## src/rtl/adder16_rr_sched_if.sv

```systemverilog
// Request/response bundle for the shared 16-bit add stage.
// slave = scheduler side, master = requesters plus response consumer.
interface adder16_rr_sched_if #(
  parameter int unsigned NREQ = 4,
  parameter int unsigned IDW  = 2
);
  logic [NREQ-1:0]    req_valid;
  logic [NREQ-1:0]    req_last;
  logic [NREQ*16-1:0] req_x;
  logic [NREQ*16-1:0] req_y;
  logic [NREQ-1:0]    req_ready;
  logic               rsp_valid;
  logic               rsp_ready;
  logic [IDW-1:0]     rsp_id;
  logic [15:0]        rsp_z;
  logic               rsp_last;
  logic               rsp_sign;
  logic               rsp_zero;
  logic               rsp_carry;
  logic               rsp_parity;
  logic               rsp_overflow;

  modport slave (
    input  req_valid, req_last, req_x, req_y, rsp_ready,
    output req_ready, rsp_valid, rsp_id, rsp_z, rsp_last,
           rsp_sign, rsp_zero, rsp_carry, rsp_parity, rsp_overflow
  );

  modport master (
    output req_valid, req_last, req_x, req_y, rsp_ready,
    input  req_ready, rsp_valid, rsp_id, rsp_z, rsp_last,
           rsp_sign, rsp_zero, rsp_carry, rsp_parity, rsp_overflow
  );
endinterface

```

## src/rtl/adder16_rr_sched.sv

```systemverilog
// Round-robin shared 16-bit adder: grant held per packet, carry chained
// across beats, single registered response port tagged with requester id.
module adder16_rr_sched #(
  parameter int unsigned NREQ = 4,
  parameter int unsigned IDW  = 2
) (
  input  logic                clk,
  input  logic                rst_n,
  adder16_rr_sched_if.slave   bus
);

  typedef enum logic {
    IDLE,
    BURST
  } state_e;

  state_e         state_q, state_d;
  logic [IDW-1:0] ptr_q, ptr_d;
  logic [IDW-1:0] grant_q, grant_d;
  logic           carry_q, carry_d;
  logic           zacc_q, zacc_d;

  logic           rsp_valid_q, rsp_valid_d;
  logic [IDW-1:0] rsp_id_q, rsp_id_d;
  logic [15:0]    rsp_z_q, rsp_z_d;
  logic           rsp_last_q, rsp_last_d;
  logic           rsp_sign_q, rsp_sign_d;
  logic           rsp_zero_q, rsp_zero_d;
  logic           rsp_carry_q, rsp_carry_d;
  logic           rsp_parity_q, rsp_parity_d;
  logic           rsp_ovf_q, rsp_ovf_d;

  logic           any_valid;
  logic [IDW-1:0] pick;
  logic [IDW-1:0] idx;

  logic           ready_grant;
  logic [NREQ-1:0] req_ready_c;
  logic [15:0]    x_sel, y_sel;
  logic           valid_sel, last_sel;
  logic           accept;
  logic [16:0]    sum;
  logic           zacc_new;

  // First valid requester at or above the pointer, wrapping modulo NREQ.
  always_comb begin
    any_valid = 1'b0;
    pick      = '0;
    idx       = '0;
    for (int unsigned i = 0; i < NREQ; i++) begin
      idx = IDW'((32'(ptr_q) + i) % NREQ);
      if (!any_valid && bus.req_valid[idx]) begin
        any_valid = 1'b1;
        pick      = idx;
      end
    end
  end

  assign ready_grant = (state_q == BURST) && (!rsp_valid_q || bus.rsp_ready);

  always_comb begin
    x_sel       = '0;
    y_sel       = '0;
    valid_sel   = 1'b0;
    last_sel    = 1'b0;
    req_ready_c = '0;
    for (int unsigned i = 0; i < NREQ; i++) begin
      if (IDW'(i) == grant_q) begin
        x_sel          = bus.req_x[i*16 +: 16];
        y_sel          = bus.req_y[i*16 +: 16];
        valid_sel      = bus.req_valid[i];
        last_sel       = bus.req_last[i];
        req_ready_c[i] = ready_grant;
      end
    end
  end

  assign accept   = ready_grant && valid_sel;
  assign sum      = {1'b0, x_sel} + {1'b0, y_sel} + {16'b0, carry_q};
  assign zacc_new = zacc_q && (sum[15:0] == 16'h0000);

  always_comb begin
    state_d      = state_q;
    ptr_d        = ptr_q;
    grant_d      = grant_q;
    carry_d      = carry_q;
    zacc_d       = zacc_q;
    rsp_valid_d  = rsp_valid_q;
    rsp_id_d     = rsp_id_q;
    rsp_z_d      = rsp_z_q;
    rsp_last_d   = rsp_last_q;
    rsp_sign_d   = rsp_sign_q;
    rsp_zero_d   = rsp_zero_q;
    rsp_carry_d  = rsp_carry_q;
    rsp_parity_d = rsp_parity_q;
    rsp_ovf_d    = rsp_ovf_q;

    // Drain first; a same-cycle accept below re-asserts valid.
    if (rsp_valid_q && bus.rsp_ready) begin
      rsp_valid_d = 1'b0;
    end

    case (state_q)
      IDLE: begin
        carry_d = 1'b0;
        zacc_d  = 1'b1;
        if (any_valid) begin
          grant_d = pick;
          state_d = BURST;
        end
      end
      BURST: begin
        if (accept) begin
          rsp_valid_d  = 1'b1;
          rsp_id_d     = grant_q;
          rsp_z_d      = sum[15:0];
          rsp_last_d   = last_sel;
          rsp_sign_d   = sum[15];
          rsp_zero_d   = zacc_new;
          rsp_carry_d  = sum[16];
          rsp_parity_d = ~^sum[15:0];
          rsp_ovf_d    = (x_sel[15] & y_sel[15] & ~sum[15]) |
                         (~x_sel[15] & ~y_sel[15] & sum[15]);
          carry_d      = sum[16];
          zacc_d       = zacc_new;
          if (last_sel) begin
            ptr_d   = (32'(grant_q) == NREQ - 1) ? '0 : grant_q + 1'b1;
            state_d = IDLE;
          end
        end
      end
      default: state_d = IDLE;
    endcase
  end

  always_ff @(posedge clk or negedge rst_n) begin
    if (!rst_n) begin
      state_q      <= IDLE;
      ptr_q        <= '0;
      grant_q      <= '0;
      carry_q      <= 1'b0;
      zacc_q       <= 1'b1;
      rsp_valid_q  <= 1'b0;
      rsp_id_q     <= '0;
      rsp_z_q      <= '0;
      rsp_last_q   <= 1'b0;
      rsp_sign_q   <= 1'b0;
      rsp_zero_q   <= 1'b0;
      rsp_carry_q  <= 1'b0;
      rsp_parity_q <= 1'b0;
      rsp_ovf_q    <= 1'b0;
    end else begin
      state_q      <= state_d;
      ptr_q        <= ptr_d;
      grant_q      <= grant_d;
      carry_q      <= carry_d;
      zacc_q       <= zacc_d;
      rsp_valid_q  <= rsp_valid_d;
      rsp_id_q     <= rsp_id_d;
      rsp_z_q      <= rsp_z_d;
      rsp_last_q   <= rsp_last_d;
      rsp_sign_q   <= rsp_sign_d;
      rsp_zero_q   <= rsp_zero_d;
      rsp_carry_q  <= rsp_carry_d;
      rsp_parity_q <= rsp_parity_d;
      rsp_ovf_q    <= rsp_ovf_d;
    end
  end

  assign bus.req_ready    = req_ready_c;
  assign bus.rsp_valid    = rsp_valid_q;
  assign bus.rsp_id       = rsp_id_q;
  assign bus.rsp_z        = rsp_z_q;
  assign bus.rsp_last     = rsp_last_q;
  assign bus.rsp_sign     = rsp_sign_q;
  assign bus.rsp_zero     = rsp_zero_q;
  assign bus.rsp_carry    = rsp_carry_q;
  assign bus.rsp_parity   = rsp_parity_q;
  assign bus.rsp_overflow = rsp_ovf_q;

endmodule

```

## src/flat_wrapper.sv

```systemverilog
// flat-port wrapper written by rule: the top's interface ports become plain ports
module adder16_rr_sched_flat 
#(
  parameter int unsigned NREQ = 4,
  parameter int unsigned IDW  = 2
)
  (clk, rst_n, bus_req_valid, bus_req_last, bus_req_x, bus_req_y, bus_rsp_ready, bus_req_ready, bus_rsp_valid, bus_rsp_id, bus_rsp_z, bus_rsp_last, bus_rsp_sign, bus_rsp_zero, bus_rsp_carry, bus_rsp_parity, bus_rsp_overflow);
  adder16_rr_sched_if #(.NREQ(NREQ), .IDW(IDW)) bus_i ();
  input  logic clk;
  input  logic rst_n;
  input wire logic [$bits(bus_i.req_valid)-1:0] bus_req_valid;
  input wire logic [$bits(bus_i.req_last)-1:0] bus_req_last;
  input wire logic [$bits(bus_i.req_x)-1:0] bus_req_x;
  input wire logic [$bits(bus_i.req_y)-1:0] bus_req_y;
  input wire logic [$bits(bus_i.rsp_ready)-1:0] bus_rsp_ready;
  output wire logic [$bits(bus_i.req_ready)-1:0] bus_req_ready;
  output wire logic [$bits(bus_i.rsp_valid)-1:0] bus_rsp_valid;
  output wire logic [$bits(bus_i.rsp_id)-1:0] bus_rsp_id;
  output wire logic [$bits(bus_i.rsp_z)-1:0] bus_rsp_z;
  output wire logic [$bits(bus_i.rsp_last)-1:0] bus_rsp_last;
  output wire logic [$bits(bus_i.rsp_sign)-1:0] bus_rsp_sign;
  output wire logic [$bits(bus_i.rsp_zero)-1:0] bus_rsp_zero;
  output wire logic [$bits(bus_i.rsp_carry)-1:0] bus_rsp_carry;
  output wire logic [$bits(bus_i.rsp_parity)-1:0] bus_rsp_parity;
  output wire logic [$bits(bus_i.rsp_overflow)-1:0] bus_rsp_overflow;
  assign bus_i.req_valid = bus_req_valid;
  assign bus_i.req_last = bus_req_last;
  assign bus_i.req_x = bus_req_x;
  assign bus_i.req_y = bus_req_y;
  assign bus_i.rsp_ready = bus_rsp_ready;
  assign bus_req_ready = bus_i.req_ready;
  assign bus_rsp_valid = bus_i.rsp_valid;
  assign bus_rsp_id = bus_i.rsp_id;
  assign bus_rsp_z = bus_i.rsp_z;
  assign bus_rsp_last = bus_i.rsp_last;
  assign bus_rsp_sign = bus_i.rsp_sign;
  assign bus_rsp_zero = bus_i.rsp_zero;
  assign bus_rsp_carry = bus_i.rsp_carry;
  assign bus_rsp_parity = bus_i.rsp_parity;
  assign bus_rsp_overflow = bus_i.rsp_overflow;
  adder16_rr_sched #(.NREQ(NREQ), .IDW(IDW)) u_core (.clk(clk), .rst_n(rst_n), .bus(bus_i));
endmodule
```

## config.mk

```make
export PLATFORM = asap7
export DESIGN_NAME = adder16_rr_sched_flat
export DESIGN_NICKNAME = d
export VERILOG_FILES = /design/src/rtl/adder16_rr_sched_if.sv /design/src/rtl/adder16_rr_sched.sv /design/src/flat_wrapper.sv
export SDC_FILE = /design/constraint.sdc
export NUM_CORES = 1
export LEC_CHECK = 0
export BUFFER_PORTS_ARGS = -buffer_cell BUFx4_ASAP7_75t_R
export CAP_MARGIN = 25
export CORE_ASPECT_RATIO = 1.2
export CORE_MARGIN = 0.5
export CORE_UTILIZATION = 40
export CORNER = TC
export DETAILED_ROUTE_END_ITERATION = 8
export GPL_TIMING_DRIVEN = 0
export PLACE_DENSITY = 0.71
export SLEW_MARGIN = 20
export SYNTH_ARGS = -nofsm -noshare
export SYNTH_HDL_FRONTEND = slang
export SYNTH_SLANG_ARGS = --single-unit
```

## constraint.sdc

```tcl
# times in ps, capacitances in fF
create_clock -name clk -period 1860 [get_ports clk]
set_clock_uncertainty 15 [all_clocks]
set_input_delay 186 -clock clk [delete_from_list [all_inputs] [get_ports clk]]
set_output_delay 186 -clock clk [all_outputs]
set_load 10 [all_outputs]
```

* Word-level counts from Yosys, hierarchy flattened
Cells that the tools add are included.
** Storage, ports and cells
- Register bits :: 32
- Bits of input ports :: 139
- Output and inout port bits :: 29
- Word-level logic and storage cells :: 104
** Operators by class
- Add/sub/neg operators :: 6
- $lt $le $gt $ge :: 4
- Equal/unequal tests :: 5
- Mux-type cells :: 48
- Bitwise operators :: 9
- Reduce and logical (&&, ||, !) cells :: 18
** Operator list (number)
- two-way mux 16 bit :: 8
- two-way mux 1 bit :: 28
- adder 16 x 16 -> 17 bit :: 1
- adder 17 x 1 -> 17 bit :: 1
- logical NOT 16 bit :: 1
- XNOR reduction 16 bit :: 1
- less-than comparator 2 x 3 -> 1 bit (second input constant) :: 4
- two-way mux 2 bit :: 5
- binary-select mux 1 bit (select 2 bit) :: 4
- logical AND 1 bit :: 7
- one-hot mux 1 bit (2 select lines) :: 3
- adder 2 x 1 -> 2 bit (second input constant) :: 2
- adder 2 bit (second input constant) :: 2
- bitwise AND 1 bit :: 4
- == test 2 bit (first input constant) :: 2
- logical NOT 1 bit :: 4
- NOT 1 bit :: 4
- AND reduction 2 bit :: 2
- AND reduction 3 bit :: 1
- == test 1 x 2 -> 1 bit (first input constant) :: 1
- == test 2 bit (second input constant) :: 1
- logical NOT 2 bit :: 1
- != test 2 bit (second input constant) :: 1
- logical OR 1 bit :: 1
- bitwise OR 1 bit :: 1

* Logic depth before layout (Yosys ltp)
Gate-level depths: netlist (run 1).
- Word-level depth :: 14
- Mapped depth :: 24

* Least setup slack after synthesis (run 1)
OpenSTA, ideal clock, no wires.
- Path type :: register to register
- From :: register u_core.grant_q[1]
- To :: register u_core.rsp_parity_q (netlist: u_core.bus.rsp_parity)
- Setup time :: 19.0 ps
- Arrival time :: 776.7 ps
- Required time :: 1826.0 ps
- Setup slack :: 1049.2 ps
- Cell stages (with the launch flop) :: 24
- Path buffers :: 6
- Period minus slack after synthesis :: 810.8 ps
- Path through :: DFFASRHQNx1 -> BUFx6f -> BUFx6f -> BUFx2 -> BUFx2 -> BUFx2 -> BUFx2 -> NAND2x1 -> OA211x2 -> AO21x1 -> FAx1 -> INVx1 -> FAx1 -> XNOR2x2 -> OR3x1 -> AO22x1 -> AO211x2 -> AND3x1 -> OA21x2 -> OA21x2 -> OR3x1 -> NAND3x1 -> AND3x1 -> OA31x2
** Between the ends
- Word-level cells in the longest chain between the ends :: 8
- Elaborated cells on any way between the ends :: 21
- Classes of those cells :: add/sub: 2; eq/ne: 3; mux: 12; reduce/logical: 4
** RTL lines
- from (decl) :: RTL line adder16_rr_sched.sv:19 : logic [IDW-1:0] grant_q, grant_d;
- from (signal assigned) :: RTL line adder16_rr_sched.sv:155 : grant_q <= grant_d;
- logical NOT 2 bit :: RTL line adder16_rr_sched.sv:68 : if (IDW'(i) == grant_q) begin
- two-way mux 16 bit (4 in a row) :: RTL line adder16_rr_sched.sv:68
- adder 16 x 16 -> 17 bit (*) :: RTL line adder16_rr_sched.sv:79 : assign sum = {1'b0, x_sel} + {1'b0, y_sel} + {16'b0, carry_q};
- adder 17 x 1 -> 17 bit (*) :: RTL line adder16_rr_sched.sv:79
- net u_core.sum[1] :: RTL line adder16_rr_sched.sv:42 : logic [16:0] sum;
- XNOR reduction 16 bit (*) :: RTL line adder16_rr_sched.sv:121 : rsp_parity_d = ~^sum[15:0];
- to (signal assigned) :: RTL line adder16_rr_sched.sv:165 : rsp_parity_q <= rsp_parity_d;
- to (decl) :: RTL line adder16_rr_sched.sv:30 : logic rsp_parity_q, rsp_parity_d;
The timed path passes the listed nets; every way through them passes the cells marked *.
A chain may end at the register's enable or synchronous reset.

* Worst setup path after layout (run 1)
Ends and elaborated chain as after synthesis.

==> results of run 1 <==
-- stage by stage --
stage                     cell area [sq um]  setup slack, ps  utilization (%)  std cells  hold WS (ps)
final                                  88.9              963             54.0        866          41.4
after floorplan                        67.9             1049                -        587          40.0
after detailed placement               87.9              970             53.5        858          42.8
after global routing                   88.9              928             54.0        866          44.4
after CTS                              88.9              960             54.0        866          42.3
after global placement                 87.9              975             53.5        858          41.8
-- routing by layer --
metal  part of all wire (%)  global-route usage (%)  vias to the layer above
M2                       33                    20.3                     2923
M3                       54                    23.3                      332
M6                        0                       0                        0
M5                      4.9                    3.61                        0
M7                        0                       0                        -
M1                        -                       -                     2311
M4                      7.5                    2.28                      106
-- sequential cells by signal, indices dropped and copies added (netlist names), 2 cells and up --
| name | cells |
|---|---|
| u_core.grant_q | 2 |
| u_core.bus.rsp_id | 2 |
| u_core.ptr_q | 2 |
| u_core.bus.rsp_z | 15 |
-- layout by cell type (no fill, tap or decap), drive strengths merged, types with 27 or more instances in the layout --
cell	instances
AND2	27
INV	76
DFFASRHQN	31
BUF	206
TIEHI	31
OR2	27
OA21	31
OA211	46
AO21	46
NAND2	60
-- area by class of cell --
| class | instances | area share, % |
|---|---|---|
| Sequential cell | 31 | 13.2 |
| Clock inverter | 1 | 0.0820 |
| Multi-Input combinational cell | 418 | 55.0 |
| Tap cell | 104 | 3.41 |
| Timing Repair Buffer | 167 | 19.2 |
| Inverter | 75 | 3.72 |
| Tie cell | 31 | 1.53 |
| Buffer | 32 | 2.90 |
| Clock buffer | 7 | 1.00 |
-- logic make-up after synthesis --
group | count (synthesis) | synth area share, %
xor gates and xnor gates | 34 | 8.21
buffers and inverters | 107 | 8.85
DFF | 31 | 17.7
AOI/OAI and AO/OA | 199 | 38.6
adders and majority gates | 13 | 2.78
other | 1 | 0.0657
and+or+nand+nor | 172 | 23.8
-- worst max-delay path by stage --
stage	cells after the start	from	slack, ps	end
after CTS	23	u_core.grant_q[1]	960	u_core.bus.rsp_parity
after global placement	23	u_core.grant_q[1]	975	u_core.bus.rsp_parity
final	23	u_core.grant_q[1]	963	u_core.bus.rsp_parity
after detailed placement	23	u_core.grant_q[1]	970	u_core.bus.rsp_parity
after floorplan	23	u_core.grant_q[1]	1049	u_core.bus.rsp_parity
after global routing	23	u_core.grant_q[1]	928	u_core.bus.rsp_parity
==> results.cfg, run 1 <==
[floorplanning]
die_x_um = 12.8
ios = 168
start_util_pct = 40.5
die_h_um = 15.1
rows = 52
die-area_sq_um = 193
core_area_sq_um = 165

[placed_design]
gp_congestion = 0.551
numPortBuffers = 167
post-dp-hpwl_mm = 1.42

[setup_path]
path_common_cell = BUFx2
r2r-end = u_core.bus.rsp_parity
cp_top_family = buffers and inverters
cp_num_buf_inv = 7
critical_path.cell_chain = BUFx6f > BUFx6f > BUFx2 > BUFx2 > BUFx2 > BUFx2 > NAND2x1 > OA211x2 > AO21x1 > FAx1 > INVx1 > FAx1 > XOR2x2 > AO21x1 > AND4x1 > AO211x2 > AND3x1 > NOR3x1 > OA21x2 > OR3x1 > NAND3x1 > AND3x1 > OA31x2
cpMaxStageDelayCell = FAx1
cp-start-kind = flop
cp_data_arrival_time_ps = 919
r2r_slack_ps = 963
critPathMaxFanout = 10
crit_required_ps = 1882
max_stage_delay_ps = 97
r2r_cells = 23
cp-end-kind = flop
path_class = flop to flop
regToRegStartpoint = u_core.grant_q[1]

[layout]
antenna_cells = 0
drive_above_1_share_pct = 54.1
seq_area_sq_um = 11.8
multi_input_area_sq_um = 48.9
fill_cells = 914
fin_nets = 902
syn2layout_area_growth_pct = 33.6

[clocking]
clkTransAtPathRegs_ps = 21
cts_tree = done
cts_setup_buffers = 0
numCtsBuffers = 5
cts_max_level = 2
clock_sinks = 31
cts_resized = 0
clockBufferDepth = 2
cts_root_buf = BUFx4
holdBufCountCts = 0
insertion_delay_ps = 55

[logic_synthesis]
synthFlopType = DFFASRHQNx1
ys_top_cells_by_count = INVx1, NAND2x1, AO21x1, OA211x2
synthTopCellsByArea = DFFASRHQNx1, AO211x2, OA211x2, NAND2x1, AO21x1
async_flop_share_pct = 100
ys_seq_area_share_pct = 17.7
syn_area_sq_um = 66.6
postSynthCellCount = 557
synth_seq_cells = 31
syn_avg_cell_area_sq_um = 0.119
yosysTopAreaCell = DFFASRHQNx1
synthDistinctLibCells = 38
yosysTopAreaCellShare_pct = 17.7
ys_warn_count = 1
yosysMostFrequentCell = INVx1

[sta]
finalHoldViolations = 0
drv_slew = 0
layout_min_cycle_time_ps = 897
rsz0062_at_grt = no
setup_tns_ps = 0
setup_viol = 0
period_share_pct = 48.2
slew-limit-headroom_pct = 57.2
tightest_slew_ps = 137
fmax_ghz = 1.12

[route]
post-route-drc-count = 0
wl_m3_um = 863
wl_mm = 1.59
viasPerCell = 6.55
m4WireLength_um = 120
vias = 5672
antenna_left = 0
drt-m2-wl_um = 528
drt_iter0_markers = 79
wl_per_cell_um = 1.84
drt-pass1-iter-count = 4

[hold_path]
hold_end = u_core.bus.rsp_carry
hp-class = flop to flop
worstHoldStart = u_core.bus.rsp_carry
hold_depth = 1

[global_route]
grt_pass1_wl_mm = 2.59
grtUsageTotal_pct = 10.3
grt_pass1_vias = 5849
grt_max_degree = 32
grt-ovfl-total = 0

[status]
outcome = completed

[run]
maxCapViolCount = 0
Power of run 1 is not shown: default switching activity piles up to over one toggle a cycle in this logic, so the estimate is an artifact.
==> inputs of run 2 (changes only) <==
--- a/config.mk
+++ b/config.mk
@@ -13,7 +13,7 @@
 export CORNER = TC
 export DETAILED_ROUTE_END_ITERATION = 8
 export GPL_TIMING_DRIVEN = 0
-export PLACE_DENSITY = 0.71
+export PLACE_DENSITY = 0.73
 export SLEW_MARGIN = 20
 export SYNTH_ARGS = -nofsm -noshare
 export SYNTH_HDL_FRONTEND = slang
==> constraint.sdc (replaced) <==
# times in ps, capacitances in fF
create_clock -name clk -period 765 [get_ports clk]
set_clock_uncertainty 15 [all_clocks]
set_input_delay 76.5 -clock clk [delete_from_list [all_inputs] [get_ports clk]]
set_output_delay 76.5 -clock clk [all_outputs]
set_load 10 [all_outputs]
==> run 2 against run 1 <==
Sequential cell count unchanged. Worst hold slack lost 30 ps. Utilization rose by 0.22 points. Critical path type unchanged. Critical endpoint unchanged.
==> results.cfg, run 2 (synthesis gave the netlist of run 1 again) <==
[floorplanning]
start_util_pct = 40.5
die-area_sq_um = 193
die_h_um = 15.1
ios = 168
core_area_sq_um = 165
die_x_um = 12.8
rows = 52

[layout]
largest_reg_flops = 15
fill_cells = 932
multi_input_area_sq_um = 48.9
mostFrequentLayoutCell = BUFx4
fin_cells = 869
fin_area_sq_um = 89.3
antenna_cells = 0
drive_above_1_share_pct = 54.2
final_util_pct = 54.3
final_cell_mix = BUFx4, INVx1, NAND2x1
seq_area_sq_um = 11.8
syn2layout_area_growth_pct = 34.1
fin_nets = 905

[setup_path]
r2r_slack_ps = 21
cp-start-kind = flop
crit_required_ps = 787
path_class = flop to flop
regToRegStartpoint = u_core.grant_q[0]
cp-end-kind = flop
cp_data_arrival_time_ps = 766
critPathLaunch = u_core.grant_q[0]
critPathMaxFanout = 10

[route]
antenna_left = 0
viasPerCell = 6.65
wl_per_cell_um = 1.84
post-route-drc-count = 0
drt-pass1-iter-count = 3
wl_mm = 1.60
drt_iter0_markers = 69
vias = 5782

[run]
maxCapViolCount = 0

[clocking]
cts_max_level = 2
clockBufferDepth = 2
clock_sinks = 31
holdBufCountCts = 0
cts_tree = done
cts_resized = 0
clkTransAtPathRegs_ps = 22
numCtsBuffers = 5
cts_root_buf = BUFx4
insertion_delay_ps = 55

[placed_design]
gp_congestion = 0.560
post-dp-hpwl_mm = 1.42
placed_cell_area_sq_um = 88.2
dp_cells = 858
numPortBuffers = 167

[global_route]
grt_pass1_vias = 5965
grt_pass1_wl_mm = 2.59
grt-ovfl-total = 0
grt_max_degree = 32
grtUsageTotal_pct = 10.2

[sta]
setup_tns_ps = 0
setup_viol = 0
fmax_ghz = 1.34
slew-limit-headroom_pct = 55.1
layout_min_cycle_time_ps = 744
rsz0062_at_grt = no
tightest_slew_ps = 144
drv_slew = 0
finalHoldViolations = 0
period_share_pct = 97.2

[hold_path]
hp-class = primary input to async pin

[status]
outcome = completed
## run 2: routing by layer
metal,up-vias,routed length [um],global-route usage (%)
M7,-,0,0
M6,0,0,0
M5,0,71,3.03
M4,112,89,1.76
M3,296,888,24.3
M2,3057,553,19.8
M1,2317,-,-
## run 2: layout make-up
cell class | count | share of cell area (%)
multi-input combinational | 418 | 54.7
timing repair buffer | 174 | 19.8
sequential | 31 | 13.2
inverter | 75 | 3.71
tap | 104 | 3.40
buffer | 28 | 2.61
tie | 31 | 1.52
clock buffer | 7 | 0.996
clock inverter | 1 | 0.0817
## run 2: worst max-delay path: stages (launching register included)
cell,delay [ps]
DFFASRHQNx1,78
BUFx3,30
BUFx2,31
BUFx2,39
BUFx2,37
AO21x1,34
FAx1,34
INVx1,24
FAx1,57
BUFx3,26
XNOR2x2,28
OR3x1,39
AO22x1,32
AO211x2,27
AND3x1,23
OA21x2,29
OA21x2,27
OR3x1,35
NAND3x1,19
AND3x1,29
OA31x2,27
## run 2: final timing paths
path	end	depth (start not counted)
setup / recovery	u_core.bus.rsp_parity	20
hold / removal	u_core.grant_q[1]	1
setup reg to reg	u_core.bus.rsp_parity	20
hold reg to reg	u_core.bus.rsp_last	1
max in group asynchronous	u_core.zacc_q	1
min in group clk	u_core.bus.rsp_last	1
## run 2: what timing repair did
item,in CTS,in global routing
pin swaps,4,2
endpoints found under the hold margin,0,0
setup buffers,5,2
endpoints found under the setup margin,1,1
## run 2: stage by stage
stage,setup slack [ps],hold slack [ps]
final,21.2,11.4
after global routing,1.19,13.6
after CTS,7.04,15.6
after detailed placement,-74.7,42.7
after global placement,-65.8,41.8
after floorplan,1.05,34.8
Power of run 2 is left out for the same reason.
